===== src/rtl/pc_tx_word_serialiser.sv =====
// PC_TX word serialiser: sends a 32-bit word as four UART 8N1 bytes.
// Optional one-entry request queue enabled by defining PC_TX_WORD_QUEUE_EN.
`timescale 1ns/1ps

module pc_tx_word_serialiser #(
  parameter int CLKS_PER_BIT   = 434,
  parameter bit MSB_BYTE_FIRST = 1'b1
) (
  input  logic        i_clock,
  input  logic        i_reset,
  input  logic [31:0] i_tx_word,
  input  logic        i_tx_next_cmd,
  output logic        o_tx_serial,
  output logic        o_tx_busy,
  output logic        o_tx_word_done,
  output logic        o_tx_dropped
);

  localparam int                 CNT_W      = $clog2(CLKS_PER_BIT);
  localparam logic [CNT_W-1:0]   CNT_RELOAD = CNT_W'(CLKS_PER_BIT - 1);

  typedef enum logic [1:0] {
    S_IDLE,
    S_START,
    S_DATA,
    S_STOP
  } state_t;

  state_t            state, state_n;
  logic [CNT_W-1:0]  bit_cnt, bit_cnt_n;
  logic [2:0]        bit_idx, bit_idx_n;
  logic [1:0]        byte_idx, byte_idx_n;
  logic [31:0]       word_reg, word_reg_n;
  logic [7:0]        shift_reg, shift_reg_n;
  logic              serial_q, serial_n;
  logic              busy_q, busy_n;
  logic              done_q, done_n;
  logic              dropped_q, dropped_n;
  logic              tick;
  logic              word_end;
  logic              launch;
  logic [31:0]       launch_word;

`ifdef PC_TX_WORD_QUEUE_EN
  logic [31:0]       hold_word, hold_word_n;
  logic              hold_valid, hold_valid_n;
  logic              chain_direct;
  logic              hold_free;
`endif

  // Byte slot k of the transmit order maps to word byte (3-k) or k.
  function automatic logic [7:0] pick_byte(input logic [31:0] word, input logic [1:0] idx);
    logic [1:0] k;
    k = MSB_BYTE_FIRST ? (2'd3 - idx) : idx;
    return word[{k, 3'b000} +: 8];
  endfunction

  assign tick     = (bit_cnt == '0);
  assign word_end = (state == S_STOP) && tick && (byte_idx == 2'd3);

  always_comb begin
    // NOTE: every signal written here gets a default first so no latch is inferred.
    state_n     = state;
    bit_cnt_n   = bit_cnt;
    bit_idx_n   = bit_idx;
    byte_idx_n  = byte_idx;
    word_reg_n  = word_reg;
    shift_reg_n = shift_reg;
    serial_n    = serial_q;
    busy_n      = busy_q;
    done_n      = 1'b0;
    dropped_n   = 1'b0;
    launch      = 1'b0;
    launch_word = word_reg;
`ifdef PC_TX_WORD_QUEUE_EN
    hold_word_n  = hold_word;
    hold_valid_n = hold_valid;
    chain_direct = 1'b0;
    hold_free    = 1'b0;
`endif

    case (state)
      S_IDLE: begin
        serial_n = 1'b1;
        if (i_tx_next_cmd) begin
          launch      = 1'b1;
          launch_word = i_tx_word;
        end
      end

      S_START: begin
        if (tick) begin
          state_n   = S_DATA;
          bit_cnt_n = CNT_RELOAD;
          bit_idx_n = 3'd0;
          serial_n  = shift_reg[0];
        end else begin
          bit_cnt_n = bit_cnt - 1'b1;
        end
      end

      S_DATA: begin
        if (tick) begin
          bit_cnt_n = CNT_RELOAD;
          if (bit_idx == 3'd7) begin
            state_n  = S_STOP;
            serial_n = 1'b1;
          end else begin
            bit_idx_n   = bit_idx + 3'd1;
            shift_reg_n = {1'b0, shift_reg[7:1]};
            serial_n    = shift_reg[1];
          end
        end else begin
          bit_cnt_n = bit_cnt - 1'b1;
        end
      end

      S_STOP: begin
        if (tick) begin
          if (byte_idx != 2'd3) begin
            byte_idx_n  = byte_idx + 2'd1;
            state_n     = S_START;
            bit_cnt_n   = CNT_RELOAD;
            shift_reg_n = pick_byte(word_reg, byte_idx + 2'd1);
            serial_n    = 1'b0;
          end else begin
            done_n   = 1'b1;
            state_n  = S_IDLE;
            busy_n   = 1'b0;
            serial_n = 1'b1;
`ifdef PC_TX_WORD_QUEUE_EN
            // A queued word, or a request landing on this very edge, starts with no gap.
            if (hold_valid) begin
              launch       = 1'b1;
              launch_word  = hold_word;
              hold_valid_n = 1'b0;
            end else if (i_tx_next_cmd) begin
              launch       = 1'b1;
              launch_word  = i_tx_word;
              chain_direct = 1'b1;
            end
`endif
          end
        end else begin
          bit_cnt_n = bit_cnt - 1'b1;
        end
      end

      default: state_n = S_IDLE;
    endcase

    if (launch) begin
      state_n     = S_START;
      bit_cnt_n   = CNT_RELOAD;
      bit_idx_n   = 3'd0;
      byte_idx_n  = 2'd0;
      word_reg_n  = launch_word;
      shift_reg_n = pick_byte(launch_word, 2'd0);
      serial_n    = 1'b0;
      busy_n      = 1'b1;
    end

`ifdef PC_TX_WORD_QUEUE_EN
    // The hold slot frees on the edge it is consumed, so a request there is kept.
    hold_free = !hold_valid || word_end;
    if (i_tx_next_cmd && busy_q && !chain_direct) begin
      if (hold_free) begin
        hold_word_n  = i_tx_word;
        hold_valid_n = 1'b1;
      end else begin
        dropped_n = 1'b1;
      end
    end
`else
    if (i_tx_next_cmd && busy_q) begin
      dropped_n = 1'b1;
    end
`endif
  end

  always_ff @(posedge i_clock or posedge i_reset) begin
    if (i_reset) begin
      state     <= S_IDLE;
      bit_cnt   <= '0;
      bit_idx   <= 3'd0;
      byte_idx  <= 2'd0;
      word_reg  <= 32'd0;
      shift_reg <= 8'd0;
      serial_q  <= 1'b1;
      busy_q    <= 1'b0;
      done_q    <= 1'b0;
      dropped_q <= 1'b0;
`ifdef PC_TX_WORD_QUEUE_EN
      hold_word  <= 32'd0;
      hold_valid <= 1'b0;
`endif
    end else begin
      // NOTE: non-blocking assignments keep every register updating from pre-edge values.
      state     <= state_n;
      bit_cnt   <= bit_cnt_n;
      bit_idx   <= bit_idx_n;
      byte_idx  <= byte_idx_n;
      word_reg  <= word_reg_n;
      shift_reg <= shift_reg_n;
      serial_q  <= serial_n;
      busy_q    <= busy_n;
      done_q    <= done_n;
      dropped_q <= dropped_n;
`ifdef PC_TX_WORD_QUEUE_EN
      hold_word  <= hold_word_n;
      hold_valid <= hold_valid_n;
`endif
    end
  end

  assign o_tx_serial    = serial_q;
  assign o_tx_busy      = busy_q;
  assign o_tx_word_done = done_q;
  assign o_tx_dropped   = dropped_q;

endmodule

===== config.mk =====
export PLATFORM = ihp-sg13g2
export DESIGN_NAME = pc_tx_word_serialiser
export DESIGN_NICKNAME = d
export VERILOG_FILES = /design/src/rtl/pc_tx_word_serialiser.sv
export SDC_FILE = /design/constraint.sdc
export NUM_CORES = 1
export LEC_CHECK = 0
export ABC_CLOCK_PERIOD_IN_PS = 1700
export BUFFER_PORTS_ARGS = -buffer_cell sg13g2_buf_4
export CAP_MARGIN = 40
export CORE_MARGIN = 17
export CORE_UTILIZATION = 40
export DETAILED_ROUTE_END_ITERATION = 8
export PLACE_DENSITY_LB_ADDON = 0.05
export RECOVER_POWER = 50
export REMOVE_ABC_BUFFERS = 1
export SETUP_SLACK_MARGIN = 0.2
export SYNTH_ARGS = -nofsm -noshare
export SYNTH_HDL_FRONTEND = slang
export SYNTH_SLANG_ARGS = --single-unit

===== constraint.sdc =====
create_clock -name i_clock -period 1.7 [get_ports i_clock]
set_input_delay 0.085 -clock i_clock [delete_from_list [all_inputs] [get_ports i_clock]]
set_output_delay 0.085 -clock i_clock [all_outputs]
set_load 0.1 [all_outputs]

==> results of run 1 <==
cells in the final DEF (no fill, tap or decap), types with 2 or more instances in the layout:
cell type      Yosys  layout
dfrbpq_1          60      60
buf_4              0      37
mux2_1            34      34
dlygate4sd3_1      0      33
buf_1              6      30
nand2_1           25      25
o21ai_1           23      23
inv_1             19      23
buf_8              0      17
nor2_1            13      13
nand3_1           11      11
a22oi_1           10      10
a21oi_1            8       8
mux4_1             8       8
nor2b_1            8       8
nor3_1             5       5
nand2b_1           5       5
and2_1             5       5
a21o_1             5       5
nand4_1            3       3
a221oi_1           3       3
xnor2_1            3       3
buf_2              9       3
nor4_2             2       2
a21oi_2            2       2
nand3b_1           2       2
metrics by stage:
step                      power, uW  setup WS [ns]  setup TNS, ns  utilization
after floorplan                1985       -0.02379        -0.1901            -
after global placement         2051         0.3584              0       0.4609
after detailed placement       2052         0.2889              0       0.4609
after CTS                      3230         0.2786              0       0.5335
after global routing           3309         0.2480              0       0.5355
final                          3206         0.3605              0       0.5355
worst paths after layout:
| check | endpoint | slack (ns) | cells after the start |
|---|---|---|---|
| setup / recovery | shift_reg[7]$_DFFE_PP0P_ | 0.36 | 6 |
| hold / removal | word_reg[9]$_DFFE_PP0P_ | 0.26 | 2 |
| setup reg to reg | shift_reg[7]$_DFFE_PP0P_ | 0.36 | 6 |
| hold reg to reg | o_tx_dropped$_DFF_PP0_ | 0.29 | 1 |
| max in group asynchronous | word_reg[30]$_DFFE_PP0P_ | 0.93 | 4 |
| min in group i_clock | o_tx_dropped$_DFF_PP0_ | 0.29 | 1 |
final cells by class:
cell class / count / area, um^2 / share of cell area
inverters: 19 / 103.4 / 0.01472
clock buffers: 17 / 391.9 / 0.05579
clock inverters: 4 / 21.77 / 0.003099
repair buffers: 104 / 1344 / 0.1914
multi-input cells: 179 / 2224 / 0.3166
flip-flops and latches: 60 / 2939 / 0.4184
logic make-up after synthesis:
kind of cell / share of synthesized area
buf+inv: 0.04240
flops: 0.5451
mux: 0.1709
compound gates: 0.09751
simple gates: 0.1359
xor+xnor: 0.008076
report_power, final:
part | total (uW) | switching (uW) | internal [uW]
logic | 164 | 56.3 | 108
clock network | 1130 | 411 | 715
registers | 1920 | 14.7 | 1900
routing by layer:
metal / track usage / part of all wire / vias to the layer above
Metal1: - / - / 1237
Metal4: 0 / 0.0046 / 0
Metal5: 0 / 0 / -
Metal3: 0.1024 / 0.44 / 12
Metal2: 0.1602 / 0.56 / 1044
repair_timing:
item	in CTS	in global routing
hold endpoints to repair	33	0
setup buffers	0	5
hold buffers	33	0
endpoints found under the setup margin	0	1
==> impl_metrics.toml, run 1 <==
[critical_path]
timing.critical_path.cells = "nand2b_1, nor2_2, buf_1, a221oi_1, a21oi_2, mux2_1"
cp-end-kind = "flop"
critical_path.max_fanout = 8
worstReg2RegStart = "state[1]$_DFFE_PP0P_"
critical_path_source_type = "flop"
worstPathBufferInverterCount = 1
worst_ep_arrival_time_ns = 1.56
worst_path_max_delay_cell = "a21oi_2"
start_to_end_type_of_the_worst_setup_path = "flop to flop"
worst-endpoint-required_ns = 1.92
crit_family = "simple AND/OR/NAND/NOR gates"
crit_path_start = "state[1]$_DFFE_PP0P_"
max_stage_delay_ns = 0.24

[logic_synthesis]
synth_seq_area_share = 0.5451
synth.ff_latch_count = 60
dominantRegCellSynth = "dfrbpq_1"
synthesis.instances = 273
yosys.area.top_type = "dfrbpq_1"
syn_avg_cell_area_um2 = 19.75
synth_top_cells_by_area = "dfrbpq_1, mux2_1, mux4_1"
yosys-top-cells-count = "dfrbpq_1, mux2_1, nand2_1"
synth_area_mm2 = 0.005392
synth_cell_types = 27
ys_warn_count = 1
yosysMostFrequentCell = "dfrbpq_1"
synth_top_cell_area_share = 0.5451

[timing]
final-setup-viol-count = 0
final.min_clock_period_ns = 1.340
tightestPinTransition_ns = 0.4173
rsz0062_at_grt = "no"
hold_violations = 0
fin_worst_hold_slack_ns = 0.2555
pins_over_their_fanout_limit = 1
clock_skew_ns = 0.003942
max_freq_mhz = 746.5
timing.final.crit_share = 0.7880
worst_slew_margin_rel = 0.8336
final_max_slew_viol_count = 0

[place]
place_inst = 324
dpl-instance-area_mm2 = 0.006046
place_congestion = 0.4835
placement.io_buffers = 38
detailedPlacementHpwl_um = 7102

[cells_and_area]
syn_to_final_growth_pct = 30.28
layout-drive-gt1-share = 0.1619
ant_cells = 0
layout.nets = 416
final_area_mm2 = 0.007025
filler_cell_count = 706
largest_register_ffs = 32
instances_no_fill = 383

[grt]
grt_pass1_wl_um = 15760
globalRoute.totalOverflow = 0
first_global_vias = 2482
grt_antenna_before_repair = 0
maximum_number_of_pins_on_one_net_before_global_route_repair = 17
globalRouteTotalUtil = 0.06407

[power_and_ir_drop]
vdd.ir_drop.worst_mv = 7.220
power_leakage_uw = 0.4359
power.density_mw_per_mm2 = 456.4

[clocking]
post_cts_resize_count = 0
h_tree_lvls = 4
cts_tree = "built"
cts.sinks = 60
cts.root.buffer_cell = "buf_4"
clk_latency_worst_skew_pair_ns = 0.33
clockBufferDepth = 2
clock_buffers_created_by_tritoncts = 17
register_clock_pin_slew_on_the_reported_worst_setup_and_hold_paths_ns = 0.03

[die]
die_width_um = 150.1
core.rowCount = 30
core_region_area_mm2 = 0.01312
floorplan.die_area_mm2 = 0.02253
fp.dieH_um = 150.1
taps = 0
io-pin-count = 39
start_util = 0.4111

[drt]
route.vias.total = 2293
route.metal3.wl_um = 4329
metal2_length_um = 5472
drt-initial-drc-count = 95
route.detailed.drc = 0
drt_pre_antenna_iters = 4
routed_wire_length_um = 9847
final_antenna_net_count = 0
post_drt_wl_per_cell_um = 25.71
route.detailed.vias_per_inst = 5.987
metal4_wirelength_um = 45

[outcome]
status = "finished, violations left"
failed_checks = "max-fanout violations"

[flow_run]
maxCapViolations = 0

[min_path]
hold_path_class = "input port to async pin"
Power figures use the tool's default switching activity.
==> run 2, diff against run 1 <==
Settings changed: ABC_CLOCK_PERIOD_IN_PS 1700 to 1100.
Clock period 1.7 ns to 1.1 ns, I/O delays scaled along.
==> run 2 against run 1 <==
- the run ends with max-fanout violations, negative setup slack unresolved
- fmax is 19% higher
- register-to-register slack worse by 0.38 ns
- power is 55% higher
- critical endpoint is now bit_cnt[1]$_DFFE_PP0P_
- critical path type unchanged
==> impl_metrics.toml, run 2 (same netlist as run 1, synthesis figures left out) <==
[power_and_ir_drop]
power_leakage_uw = 0.3953
power.clock.fraction = 0.350
power.density_mw_per_mm2 = 620.8
combPwrFrac = 0.053
sw_frac_of_total = 0.1508
vdd.ir_drop.worst_mv = 8.608
internal_power_uw = 4218
seq_power_share = 0.596
switching_power_uw = 748.9

[cells_and_area]
largest_register_ffs = 32
most-common-layout-cells = "dfrbpq_1, buf_1, buf_4, buf_8, mux2_1"
final_area_mm2 = 0.008002
post_layout_util = 0.6100
filler_cell_count = 649
instances_no_fill = 441
ant_cells = 0
layout-drive-gt1-share = 0.2857
syn_to_final_growth_pct = 48.38
layout.nets = 474

[min_path]
hold_path_class = "input port to flop"

[critical_path]
rr_worst_depth = 7
max_stage_delay_ns = 0.23
critical_path.max_fanout = 7
timing.critical_path.cells = "nor4_2, buf_2, and3_2, buf_2, nor2_2, and2_1, a21o_1"
setup.worst_path.end = "bit_cnt[1]$_DFFE_PP0P_"
worst_ep_arrival_time_ns = 1.34
cpMostUsedCell = "buf_2"
crit_path_start = "bit_cnt[6]$_DFFE_PP0P_"
cp-end-kind = "flop"
worst_flop_to_flop_path_endpoint = "bit_cnt[1]$_DFFE_PP0P_"
worst-endpoint-required_ns = 1.32
critical_path_source_type = "flop"
worst_path_max_delay_cell = "and3_2"
r2r_slack_ns = -0.02
worstReg2RegStart = "bit_cnt[6]$_DFFE_PP0P_"
start_to_end_type_of_the_worst_setup_path = "flop to flop"

[clocking]
clk_latency_worst_skew_pair_ns = 0.34
register_clock_pin_slew_on_the_reported_worst_setup_and_hold_paths_ns = 0.03
cts.sinks = 60
clock_buffers_created_by_tritoncts = 17
cts.root.buffer_cell = "buf_4"
h_tree_lvls = 4
clockBufferDepth = 2
cts_tree = "built"

[die]
core.rowCount = 30
core_region_area_mm2 = 0.01312
floorplan.die_area_mm2 = 0.02253
die_width_um = 150.1
start_util = 0.4111
fp.dieH_um = 150.1
taps = 0
io-pin-count = 39

[timing]
max_freq_mhz = 890.3
setup_slack_ns = -0.02316
timing.final.crit_share = 1.021
pins_over_their_fanout_limit = 1
hold_violations = 0
tightestPinTransition_ns = 0.2394
final.min_clock_period_ns = 1.123
worst_slew_margin_rel = 0.9045
final-setup-viol-count = 5
final_max_slew_viol_count = 0
clock_skew_ns = 0.007853
rsz0062_at_grt = "yes"

[flow_run]
maxCapViolations = 0

[grt]
globalRoute.totalOverflow = 0
grt_antenna_before_repair = 0
grt_pass1_wl_um = 16700
maximum_number_of_pins_on_one_net_before_global_route_repair = 17
first_global_vias = 2696
globalRouteTotalUtil = 0.06694

[place]
pre_cts_ws_ns = -0.01885
place_congestion = 0.4827
place_inst = 366
placement.io_buffers = 38
detailedPlacementHpwl_um = 7357
dpl-instance-area_mm2 = 0.006492

[drt]
route.vias.total = 2487
drt_pre_antenna_iters = 4
post_drt_wl_per_cell_um = 23.79
routed_wire_length_um = 10490
route.detailed.vias_per_inst = 5.639
route.detailed.drc = 0
drt-initial-drc-count = 87
final_antenna_net_count = 0

[outcome]
status = "finished, violations left"
failed_checks = "max-fanout violations, negative setup slack"
-- run 2: worst min path at each step --
stage,from,end,slack (ns),depth (start not counted)
detailed placement,i_tx_next_cmd,o_tx_dropped$_DFF_PP0_,0.24,2
CTS,i_tx_next_cmd,bit_idx[2]$_DFFE_PP0P_,0.002,4
global placement,i_tx_next_cmd,o_tx_dropped$_DFF_PP0_,0.24,2
global route,i_tx_next_cmd,bit_idx[2]$_DFFE_PP0P_,0.01,4
finish,i_tx_next_cmd,bit_idx[2]$_DFFE_PP0P_,0.02,4
floorplan,i_tx_next_cmd,o_tx_dropped$_DFF_PP0_,0.14,1
-- run 2: worst max-delay path: cells and delay by family (launching register included) --
kind / cells / cell delay [ns]
DFF: 1 / 0.18
AOI/OAI and AO/OA: 1 / 0.10
and+or+nand+nor: 4 / 0.50
buffers and inverters: 2 / 0.23
-- run 2: layout make-up --
type                    count  area (um^2)  area share
inverters                  19        103.4     0.01293
multi-input cells         179         2317      0.2896
clock buffers              17        391.9     0.04898
flip-flops and latches     60         2952      0.3689
repair buffers            162         2215      0.2769
clock inverters             4        21.77    0.002721
-- run 2: metal layers --
layer,global-route usage,part of all wire,up-vias,wire [um]
Metal3,0.1043,0.43,20,4459
Metal2,0.1709,0.57,1108,5945
Metal5,0,0.00019,-,2
Metal4,0,0.0078,2,82
Metal1,-,-,1357,-
-- run 2: repair_timing --
item	CTS	global route
pin swaps	14	18
endpoints found under the hold margin	34	0
setup buffers	14	7
hold buffers	33	0
setup endpoints to repair	54	58
gates resized for setup	41	31
-- run 2: power by group through the flow --
stage | clock (uW) | combinational [uW] | sequential (uW)
2_1_floorplan | 0 | 79.9 | 2990
3_3_place_gp | 0 | 194 | 2990
3_5_place_dp | 0 | 195 | 2990
4_1_cts | 1770 | 270 | 2960
5_1_grt | 1870 | 284 | 2970
6_report | 1740 | 264 | 2960
-- run 2: per-stage QoR --
step	hold slack, ns	power [uW]	setup TNS, ns
2_1_floorplan	0.1415	3068	-27.44
3_3_place_gp	0.2374	3179	0
3_5_place_dp	0.2395	3180	-0.01885
4_1_cts	0.002022	5005	-0.01536
5_1_grt	0.01356	5118	-0.4144
6_report	0.01680	4968	-0.07558
